**config.mk**
```make
export PLATFORM = ihp-sg13g2
export DESIGN_NAME = store_unit
export DESIGN_NICKNAME = d
export VERILOG_FILES = /design/src/rtl/store_unit_pkg.sv /design/src/rtl/store_unit_align.sv /design/src/rtl/store_unit.sv
export SDC_FILE = /design/constraint.sdc
export NUM_CORES = 1
export LEC_CHECK = 0
export BUFFER_PORTS_ARGS = -buffer_cell sg13g2_buf_2
export CAP_MARGIN = 20
export CORE_ASPECT_RATIO = 0.7
export CORE_MARGIN = 24
export CORE_UTILIZATION = 40
export DETAILED_ROUTE_END_ITERATION = 10
export SLEW_MARGIN = 20
export SYNTH_ARGS = -nofsm -noshare
export SYNTH_HDL_FRONTEND = slang
export SYNTH_SLANG_ARGS = --single-unit
```
**constraint.sdc**
```tcl
create_clock -name clk -period 2.8 [get_ports clk]
set_input_delay 0.42 -clock clk [delete_from_list [all_inputs] [get_ports clk]]
set_output_delay 0.42 -clock clk [all_outputs]
set_load 0.05 [all_outputs]
```
**src/rtl/store_unit_pkg.sv**
```systemverilog
// Shared store-op encodings, FSM states and strobe helper for the store unit.
// Op values mirror the load-side constants so both paths decode req_op identically.
package store_unit_pkg;

  localparam logic [1:0] C_MEMSTORE_BYTE = 2'd0;
  localparam logic [1:0] C_MEMSTORE_HALF = 2'd1;
  localparam logic [1:0] C_MEMSTORE_WORD = 2'd2;

  typedef enum logic [2:0] {
    ST_IDLE  = 3'd0,
    ST_BEAT0 = 3'd1,
    ST_BEAT1 = 3'd2,
    ST_DONE  = 3'd3,
    ST_ERR   = 3'd4
  } store_state_t;

  // Unshifted strobe pattern for an access size; undefined ops fall through to WORD.
  function automatic logic [3:0] baseStrobe(input logic [1:0] op);
    logic [3:0] strb;
    case (op)
      C_MEMSTORE_BYTE: strb = 4'b0001;
      C_MEMSTORE_HALF: strb = 4'b0011;
      C_MEMSTORE_WORD: strb = 4'b1111;
      default:         strb = 4'b1111;
    endcase
    return strb;
  endfunction

endpackage

```
**src/rtl/store_unit_align.sv**
```systemverilog
// Combinational lane aligner: places size-masked store data and strobes onto a
// 64-bit (two-word) window so the upper half directly forms the second beat.
module store_unit_align
  import store_unit_pkg::*;
(
  input  logic [1:0]  i_off,
  input  logic [31:0] i_data,
  input  logic [1:0]  i_op,
  output logic [63:0] o_d64,
  output logic [7:0]  o_s8
);

  logic [31:0] w_masked;
  logic [5:0]  w_shift;

  always_comb begin
    w_masked = i_data;
    case (i_op)
      C_MEMSTORE_BYTE: w_masked = {24'd0, i_data[7:0]};
      C_MEMSTORE_HALF: w_masked = {16'd0, i_data[15:0]};
      default:         w_masked = i_data;
    endcase
  end

  assign w_shift = {1'b0, i_off, 3'b000};
  assign o_d64   = {32'd0, w_masked} << w_shift;
  assign o_s8    = {4'd0, baseStrobe(i_op)} << i_off;

endmodule

```
**src/rtl/store_unit.sv**
```systemverilog
// Write-side memory stage: accepts one store, emits one or two word-aligned
// write beats with byte strobes, then pulses done (or err when splitting is disabled).
module store_unit
  import store_unit_pkg::*;
#(
  parameter bit SPLIT_MISALIGNED = 1'b1
) (
  input  logic        clk,
  input  logic        rst_n,
  input  logic        req_valid,
  output logic        req_ready,
  input  logic [31:0] req_addr,
  input  logic [31:0] req_data,
  input  logic [1:0]  req_op,
  output logic        mem_wvalid,
  input  logic        mem_wready,
  output logic [31:0] mem_addr,
  output logic [31:0] mem_wdata,
  output logic [3:0]  mem_wstrb,
  output logic        done,
  output logic        err
);

  store_state_t r_state, w_nextState;

  logic        r_ready, r_wvalid, r_done, r_err;
  logic [31:0] r_memAddr, r_memData;
  logic [3:0]  r_memStrb;
  logic [31:0] r_hiAddr, r_hiData;
  logic [3:0]  r_hiStrb;

  logic [31:0] w_nextAddr, w_nextData;
  logic [3:0]  w_nextStrb;
  logic        w_loadHi;
  logic [63:0] w_d64;
  logic [7:0]  w_s8;
  logic        w_split;
  logic        w_hiPending;
  logic [31:0] w_beat0Addr;

  store_unit_align u_align (
    .i_off  (req_addr[1:0]),
    .i_data (req_data),
    .i_op   (req_op),
    .o_d64  (w_d64),
    .o_s8   (w_s8)
  );

  assign w_split     = (w_s8[7:4] != 4'd0);
  assign w_hiPending = (r_hiStrb != 4'd0);
  assign w_beat0Addr = {req_addr[31:2], 2'b00};

  // Next state plus next values of the registered beat outputs; beat fields hold while stalled.
  always_comb begin
    w_nextState = r_state;
    w_nextAddr  = r_memAddr;
    w_nextData  = r_memData;
    w_nextStrb  = r_memStrb;
    w_loadHi    = 1'b0;
    case (r_state)
      ST_IDLE: begin
        if (req_valid) begin
          if (w_split && !SPLIT_MISALIGNED) begin
            w_nextState = ST_ERR;
          end else begin
            w_nextState = ST_BEAT0;
            w_nextAddr  = w_beat0Addr;
            w_nextData  = w_d64[31:0];
            w_nextStrb  = w_s8[3:0];
            w_loadHi    = 1'b1;
          end
        end
      end
      ST_BEAT0: begin
        if (mem_wready) begin
          if (w_hiPending) begin
            w_nextState = ST_BEAT1;
            w_nextAddr  = r_hiAddr;
            w_nextData  = r_hiData;
            w_nextStrb  = r_hiStrb;
          end else begin
            w_nextState = ST_DONE;
            w_nextAddr  = 32'd0;
            w_nextData  = 32'd0;
            w_nextStrb  = 4'd0;
          end
        end
      end
      ST_BEAT1: begin
        if (mem_wready) begin
          w_nextState = ST_DONE;
          w_nextAddr  = 32'd0;
          w_nextData  = 32'd0;
          w_nextStrb  = 4'd0;
        end
      end
      ST_DONE: w_nextState = ST_IDLE;
      ST_ERR:  w_nextState = ST_IDLE;
      default: begin
        w_nextState = ST_IDLE;
        w_nextAddr  = 32'd0;
        w_nextData  = 32'd0;
        w_nextStrb  = 4'd0;
      end
    endcase
  end

  // Handshake flags are derived from the next state so every output leaves a flop.
  always_ff @(posedge clk or negedge rst_n) begin
    if (!rst_n) begin
      r_state   <= ST_IDLE;
      r_ready   <= 1'b1;
      r_wvalid  <= 1'b0;
      r_done    <= 1'b0;
      r_err     <= 1'b0;
      r_memAddr <= 32'd0;
      r_memData <= 32'd0;
      r_memStrb <= 4'd0;
    end else begin
      r_state   <= w_nextState;
      r_ready   <= (w_nextState == ST_IDLE);
      r_wvalid  <= (w_nextState == ST_BEAT0) || (w_nextState == ST_BEAT1);
      r_done    <= (w_nextState == ST_DONE);
      r_err     <= (w_nextState == ST_ERR);
      r_memAddr <= w_nextAddr;
      r_memData <= w_nextData;
      r_memStrb <= w_nextStrb;
    end
  end

  // Second-beat payload is captured at accept; the address wraps modulo 2^32.
  always_ff @(posedge clk or negedge rst_n) begin
    if (!rst_n) begin
      r_hiAddr <= 32'd0;
      r_hiData <= 32'd0;
      r_hiStrb <= 4'd0;
    end else if (w_loadHi) begin
      r_hiAddr <= w_beat0Addr + 32'd4;
      r_hiData <= w_d64[63:32];
      r_hiStrb <= w_s8[7:4];
    end
  end

  assign req_ready  = r_ready;
  assign mem_wvalid = r_wvalid;
  assign mem_addr   = r_memAddr;
  assign mem_wdata  = r_memData;
  assign mem_wstrb  = r_memStrb;
  assign done       = r_done;
  assign err        = r_err;

endmodule

```
**ihp-sg13g2_excerpts/config.mk**
```make
# Some lines of ihp-sg13g2/config.mk
# The design's config.mk overrides what is set with ?=.
export DONT_USE_CELLS += \
sg13g2_lgcp_1 \
sg13g2_sighold \
sg13g2_slgcp_1 \
sg13g2_dfrbp_2
export MIN_ROUTING_LAYER    ?= Metal2
export MAX_ROUTING_LAYER    ?= Metal5
```
**ihp-sg13g2_excerpts/tech.lef**
```lef
# Some lines of ihp-sg13g2/lef/sg13g2_tech.lef
LAYER Metal2
  TYPE ROUTING ;
  DIRECTION VERTICAL ;
  PITCH 0.48 ;
  WIDTH 0.20 ;
END Metal2
LAYER Metal3
  TYPE ROUTING ;
  DIRECTION HORIZONTAL ;
  PITCH 0.42 ;
  WIDTH 0.20 ;
END Metal3
LAYER Metal4
  TYPE ROUTING ;
  DIRECTION VERTICAL ;
  PITCH 0.48 ;
  WIDTH 0.20 ;
END Metal4
LAYER Metal5
  TYPE ROUTING ;
  DIRECTION HORIZONTAL ;
  PITCH 0.42 ;
  WIDTH 0.20 ;
END Metal5
# Some lines of ihp-sg13g2/lef/sg13g2_stdcell.lef
SITE CoreSite
  CLASS CORE ;
  SIZE 0.48 BY 3.78 ;
END CoreSite
```
**ihp-sg13g2_excerpts/setRC.tcl**
```tcl
# Some lines of ihp-sg13g2/setRC.tcl
# kohm/um and pF/um, for estimates until the routed wires are extracted.
set_layer_rc -layer Metal2 -resistance 2.53519E-03 -capacitance 1.69121E-04
set_layer_rc -layer Metal3 -resistance 1.54329E-03 -capacitance 1.82832E-04
set_layer_rc -layer Metal4 -resistance 6.31424E-04 -capacitance 1.66454E-04
set_layer_rc -layer Metal5 -resistance 6.84051E-04 -capacitance 8.57431E-05
set_wire_rc -signal -resistance 2.07259E-03 -capacitance 1.73072E-04
set_wire_rc -clock -resistance 2.48603E-03 -capacitance 1.44812E-04
```
**ihp-sg13g2_excerpts/cells.lib**
```liberty
/* Excerpt of the cell library that the flow read, with its values unchanged. Cells: for some kinds
   of gate, the type with the most total area after synthesis. It also covers part of the worst
   setup path after layout. Some of that path's arcs have their delay table, with only the index
   points near the path's slews and loads. Where several tables fit an arc's edges, the slowest sets
   its delay; tables that set no delay on this path are left out. Other cells, attributes and tables
   are omitted. */
/* ihp-sg13g2/lib/sg13g2_stdcell_typ_1p20V_25C.lib */
library (sg13g2_stdcell_typ_1p20V_25C) {
  delay_model : table_lookup;
  capacitive_load_unit (1,pf);
  leakage_power_unit : "1pW";
  time_unit : "1ns";
  voltage_unit : "1V";
  nom_temperature : 25;
  nom_voltage : 1.2;
  operating_conditions (sg13g2_stdcell_typ_1p20V_25C) {
    process : 1;
    temperature : 25;
    voltage : 1.2;
  }
  lu_table_template (TIMING_DELAY_7x7ds1) {
    variable_1 : input_net_transition;
    variable_2 : total_output_net_capacitance;
  }
  cell (sg13g2_a22oi_1) {
    area : 10.8486;
    cell_leakage_power : 138.865;
    pin (Y) {
      direction : "output";
      function : "!((A1*A2)+(B1*B2))";
      timing () {
        related_pin : "B1";
        timing_sense : negative_unate;
        timing_type : combinational;
        when : "(A1 * !A2)";
        cell_fall (TIMING_DELAY_7x7ds1) {
          index_1 ("0.0966, 0.174, 0.3294");
          index_2 ("0.001, 0.0234, 0.039");
          values ( \
            "0.0650739, 0.169775, 0.234439", \
            "0.0807496, 0.201356, 0.269038", \
            "0.101953, 0.253105, 0.329126" \
          );
        }
      }
    }
    pin (A1) {
      direction : "input";
      capacitance : 0.00310361;
    }
    pin (A2) {
      direction : "input";
      capacitance : 0.00309569;
    }
    pin (B1) {
      direction : "input";
      capacitance : 0.00303787;
    }
    pin (B2) {
      direction : "input";
      capacitance : 0.00301539;
    }
  }
  cell (sg13g2_buf_1) {
    area : 7.2576;
    pin (X) {
      direction : "output";
      function : "A";
      timing () {
        related_pin : "A";
        timing_sense : positive_unate;
        timing_type : combinational;
        cell_fall (TIMING_DELAY_7x7ds1) {
          index_1 ("0.0186, 0.0966, 0.174");
          index_2 ("0.001, 0.0234, 0.039");
          values ( \
            "0.0526983, 0.107891, 0.142774", \
            "0.0854813, 0.142136, 0.177085", \
            "0.105421, 0.163464, 0.198522" \
          );
        }
      }
    }
    pin (A) {
      direction : "input";
      capacitance : 0.00226339;
    }
  }
  cell (sg13g2_dfrbpq_1) {
    area : 48.9888;
    cell_leakage_power : 510.516;
    pin (Q) {
      direction : "output";
      function : "IQ";
      timing () {
        related_pin : "CLK";
        timing_sense : non_unate;
        timing_type : rising_edge;
        cell_fall (TIMING_DELAY_7x7ds1) {
          index_1 ("0.0186, 0.0966");
          index_2 ("0.001, 0.0234");
          values ( \
            "0.154285, 0.209118", \
            "0.191894, 0.246853" \
          );
        }
      }
    }
    pin (CLK) {
      direction : "input";
      capacitance : 0.00276968;
    }
    pin (D) {
      direction : "input";
      capacitance : 0.00141962;
    }
    pin (RESET_B) {
      direction : "input";
      capacitance : 0.00508666;
    }
    ff (IQ,IQN) {
      clear : "RESET_B'";
      clocked_on : "CLK";
      next_state : "D";
    }
  }
  cell (sg13g2_nand2_1) {
    area : 7.2576;
    cell_leakage_power : 81.2456;
    pin (Y) {
      direction : "output";
      function : "!(A*B)";
    }
    pin (A) {
      direction : "input";
      capacitance : 0.00288593;
    }
    pin (B) {
      direction : "input";
      capacitance : 0.00297812;
    }
  }
  cell (sg13g2_o21ai_1) {
    area : 9.072;
    cell_leakage_power : 126.64;
    pin (Y) {
      direction : "output";
      function : "!((A1+A2)*B1)";
      timing () {
        related_pin : "A2";
        timing_sense : negative_unate;
        timing_type : combinational;
        cell_rise (TIMING_DELAY_7x7ds1) {
          index_1 ("0.0186, 0.0966");
          index_2 ("0.001, 0.0234");
          values ( \
            "0.0584838, 0.216364", \
            "0.0878974, 0.251992" \
          );
        }
      }
    }
    pin (A1) {
      direction : "input";
      capacitance : 0.00337155;
    }
    pin (A2) {
      direction : "input";
      capacitance : 0.0033406;
    }
    pin (B1) {
      direction : "input";
      capacitance : 0.00320963;
    }
  }
}
```
Cells and area after synthesis, for the excerpt's cell types:

Instances and area
* dfrbpq_1: count 128, area of all instances 6270.6 µm²
* o21ai_1: count 111, area of all instances 1007.0 µm²
* nand2_1: count 129, area of all instances 936.2 µm²
* a22oi_1: count 72, area of all instances 781.1 µm²
* buf_1: count 22, area of all instances 159.7 µm²
* other types (26): count 253, area of all instances 2815.9 µm²
* all cells: count 715, area of all instances 11970.5 µm²

Slew, load and delay along the final worst setup path:

With extracted wires. A load is pins plus wire; the timer also models wire resistance, so a delay can differ from the table's value at that load.

* path kind: register -> register
* launch clock arrival: 0.3598 ns

Arcs
* dfrbpq_1: arc CLK to Q, edge in and out rise to fall, wire delay to the input 0.0000 ns, slew at the input 0.0225 ns, load 0.0223 pF, cell delay 0.2081 ns, arrival at the output 0.5679 ns
* buf_1: arc A to X, edge in and out fall to fall, wire delay to the input 0.0004 ns, slew at the input 0.0760 ns, load 0.0212 pF, cell delay 0.1275 ns, arrival at the output 0.6958 ns
* nor2b_2: arc A to Y, edge in and out fall to rise, wire delay to the input 0.0002 ns, slew at the input 0.0744 ns, load 0.0283 pF, cell delay 0.1326 ns, arrival at the output 0.8286 ns
* and2_1: arc A to X, edge in and out rise to rise, wire delay to the input 0.0004 ns, slew at the input 0.1359 ns, load 0.0404 pF, cell delay 0.2269 ns, arrival at the output 1.0559 ns
* buf_1: arc A to X, edge in and out rise to rise, wire delay to the input 0.0002 ns, slew at the input 0.1709 ns, load 0.0414 pF, cell delay 0.2194 ns, arrival at the output 1.2756 ns
* buf_1: arc A to X, edge in and out rise to rise, wire delay to the input 0.0010 ns, slew at the input 0.1740 ns, load 0.0388 pF, cell delay 0.2132 ns, arrival at the output 1.4898 ns
* buf_1: arc A to X, edge in and out rise to rise, wire delay to the input 0.0009 ns, slew at the input 0.1636 ns, load 0.0328 pF, cell delay 0.1940 ns, arrival at the output 1.6848 ns
* a22oi_1: arc B1 to Y, edge in and out rise to fall, wire delay to the input 0.0002 ns, slew at the input 0.1398 ns, load 0.0099 pF, cell delay 0.1187 ns, arrival at the output 1.8036 ns
* o21ai_1: arc A2 to Y, edge in and out fall to rise, wire delay to the input 0.0002 ns, slew at the input 0.0902 ns, load 0.0030 pF, cell delay 0.0999 ns, arrival at the output 1.9037 ns

* data arrival time: 1.9037 ns
* required time: 3.0286 ns
* path slack: 1.1249 ns

==> summary.md <==
| Metric | Value |
|---|---|
| Final Slew Violations | `0` |
| Final Setup Violations | `0` |
| Max Freq | `597.0 MHz` |
| Synth Area per Inst | `16.75 um^2` |
| CTS tree | `done` |
| Netlist cell types | `31` |
| Reg clk slew, reported paths | `0.03 ns` |
| TAP cells | `0` |
| Post-CTS Setup Inserts | `0` |
| VDD IR-drop max | `0.009295 V` |
| Final WL | `28.52 mm` |
| Filler Cell Count | `1,654` |
| Clock skew | `0.004366 ns` |
| Die area | `0.04911 mm^2` |
| Antenna Nets Post-Route | `0` |
| Number of buffers created by CTS | `49` |
| Predominant post-synthesis flop cell | `dfrbpq_1` |
| Sequential cell area | `0.006271 mm^2` |
| CP arrival | `1.90 ns` |
| Layout area overhead | `23.00%` |
| DRT Pass-1 Iters | `4` |
| Outcome | `finished with violations` |
| H-tree Lvls | `5` |
| FF+latch count, synth | `128` |
| Largest net degree at the start of global routing | `17` |
| Hold crit path type | `input pin to flop` |
| Core ar. | `0.02887 mm^2` |
| Routed Metal2 length | `13.76 mm` |
| Critical setup path kind | `flop to flop` |
| Tightest Pin Transition | `0.5629 ns` |
| Gpl congestion | `0.5395` |
| WL per Instance | `30.80 um` |
| Metal3 wire len | `14.49 mm` |
| R2R setup slack | `1.12 ns` |
| Period minus WS final | `1.675 ns` |
| Root buffer cell | `buf_8` |
| Yosys warnings | `1` |
| Critical path launch point type | `flop` |
| Clk Latency, worst-skew pair | `0.36 ns` |
| Post-CTS sizing | `0` |
| Leak Pwr | `0.9792 uW` |
| Critical path endpoint category | `flop` |
| Relative slew slack | `77.55%` |
| Vias/cell | `6.173` |
| Most common cell after layout, fill and taps aside | `buf_2` |
| DRC Markers | `0` |
| Metal4 WL | `275 um` |
| Hold_buf cts | `0` |
| Fraction of layout cells with a size suffix above 1 | `21.81%` |
| Max-fanout violation count | `1` |
| GRT overflow | `0` |
| Share of the yosys chip area belonging to registers | `52.38%` |
| Placed inst area | `0.01322 mm^2` |
| Via count | `5,716` |
| Failing checks | `max-fanout violations` |
| Max Root-Sink Buffers | `3` |
| Fin. Hold Viols | `0` |
| Yosys top cell by area | `dfrbpq_1` |
| Finished Cell Area | `0.01473 mm^2` |
| TNS Setup | `0 ns` |
| Final HPWL DP | `22.74 mm` |
| CP required | `3.03 ns` |
| GRT Total Usage | `7.675%` |
| Port buffer count | `138` |
| Die width | `254.8 um` |
| Final #Nets | `998` |
| Pwr Density | `571.1 mW/mm^2` |
| Synth Instances | `715` |
| Placed cell count | `877` |
| Synth top area cells | `dfrbpq_1 (52%), o21ai_1 (8.4%), nand2_1 (7.8%)` |
| Initial Util | `41.48%` |
| # diodes | `0` |
| Die Ht | `192.8 um` |
| Vias in the first global route | `6,223` |
| Antenna violations before repair | `0` |
| Max-capacitance violation count | `0` |
| Area of the multi-input gates | `0.004872 mm^2` |
| First-pass GRT wire length | `43.21 mm` |
| Sink Count | `128` |
| Row count | `37` |
| Iter 0 DRT Violations | `247` |
| RSZ-0062 raised after global routing | `no` |
| Synth top area share | `52.38%` |
| Design Power | `8411 uW` |
| Final worst-path cycle share | `59.82%` |
| IO Pins | `142` |
| CP max FO | `8` |
| Most frequent cells in the layout | `buf_2 (139), nand2_1 (129), dfrbpq_1 (128), o21ai_1 (111), buf_1 (86)` |
| Final cell count without fillers | `926` |
| Synthesized cell area | `0.01197 mm^2` |
## metrics by stage
stage          hold slack [ns]  utilization [%]  setup WS (ns)
6_report                0.2581            51.02          1.125
5_1_grt                 0.2333            51.02         0.9652
4_1_cts                 0.2380            51.02          1.105
3_5_place_dp            0.2750            45.81          1.038
3_3_place_gp            0.2724            45.81          1.068
2_1_floorplan           0.2628                -          1.457
## path summary, 6_finish.rpt
check | cells past startpoint | start | endpoint
setup / recovery | 8 | r_state[1] | mem_addr[25]
hold / removal | 3 | req_data[25] | r_hiData[17]
max in group asynchronous | 4 | rst_n | r_hiAddr[9]
min in group asynchronous | 1 | rst_n | mem_wdata[16]
setup reg to reg | 8 | r_state[1] | mem_addr[25]
hold reg to reg | 2 | mem_addr[17] | mem_addr[17]
## critical path, cell delays in order (launching register included)
cell	delay (ns)
dfrbpq_1	0.21
buf_1	0.13
nor2b_2	0.13
and2_1	0.23
buf_1	0.22
buf_1	0.21
buf_1	0.19
a22oi_1	0.12
o21ai_1	0.10
## cells by family (layout without fill, tap and decap cells)
kind of cell | after synthesis | after routing | share of synthesized area, %
AND/OR/NAND/NOR | 225 | 225 | 16.17
AO/OA/AOI/OAI | 217 | 217 | 18.26
flip-flops | 128 | 128 | 52.38
buffers and inverters | 97 | 306 | 6.881
XOR/XNOR | 29 | 29 | 3.516
multiplexers | 18 | 18 | 2.728
other | 1 | 3 | 0.06063
## cell usage after synthesis, types with 2 or more instances
cell type / n
a21oi_1: 14
nand3_1: 11
nor2_1: 24
or2_1: 10
and2_1: 18
nor2_2: 2
o21ai_1: 111
dfrbpq_1: 128
nand4_1: 6
xnor2_1: 17
a21o_1: 11
buf_8: 2
xor2_1: 12
mux2_1: 18
or3_1: 4
and4_1: 4
nand2_1: 129
buf_2: 28
buf_1: 22
a221oi_1: 9
and3_1: 2
a22oi_1: 72
buf_4: 13
inv_1: 32
nor3_2: 6
nor4_2: 5
## where the power goes
part	switching [uW]	internal [uW]
Sequential	245	3510
Clock	688	1690
Combinational	1600	669
Total	2540	5870
## layer usage
metal   vias up  share of wire (%)  global-route usage, %
Metal1     3010                  -                      -
Metal2     2655                 48                  16.62
Metal3       51                 51                  14.27
Metal4        0               0.96                      0
Metal5        -                  0                      0
## flip-flops by register name, summed over array words and instances, names as in the netlist, 2 cells and up
register / cells
r_hiAddr: 30
mem_wdata: 32
r_state: 2
mem_addr: 30
r_hiData: 24
r_hiStrb: 3
mem_wstrb: 4
## final cells by class
type / instances / area share (%)
multi-input combinational: 489 / 33.08
sequential: 128 / 42.58
tie: 3 / 0.1478
timing repair buffer: 225 / 12.80
clock buffer: 49 / 10.21
inverter: 32 / 1.183
(Power assumes the default switching activity.)
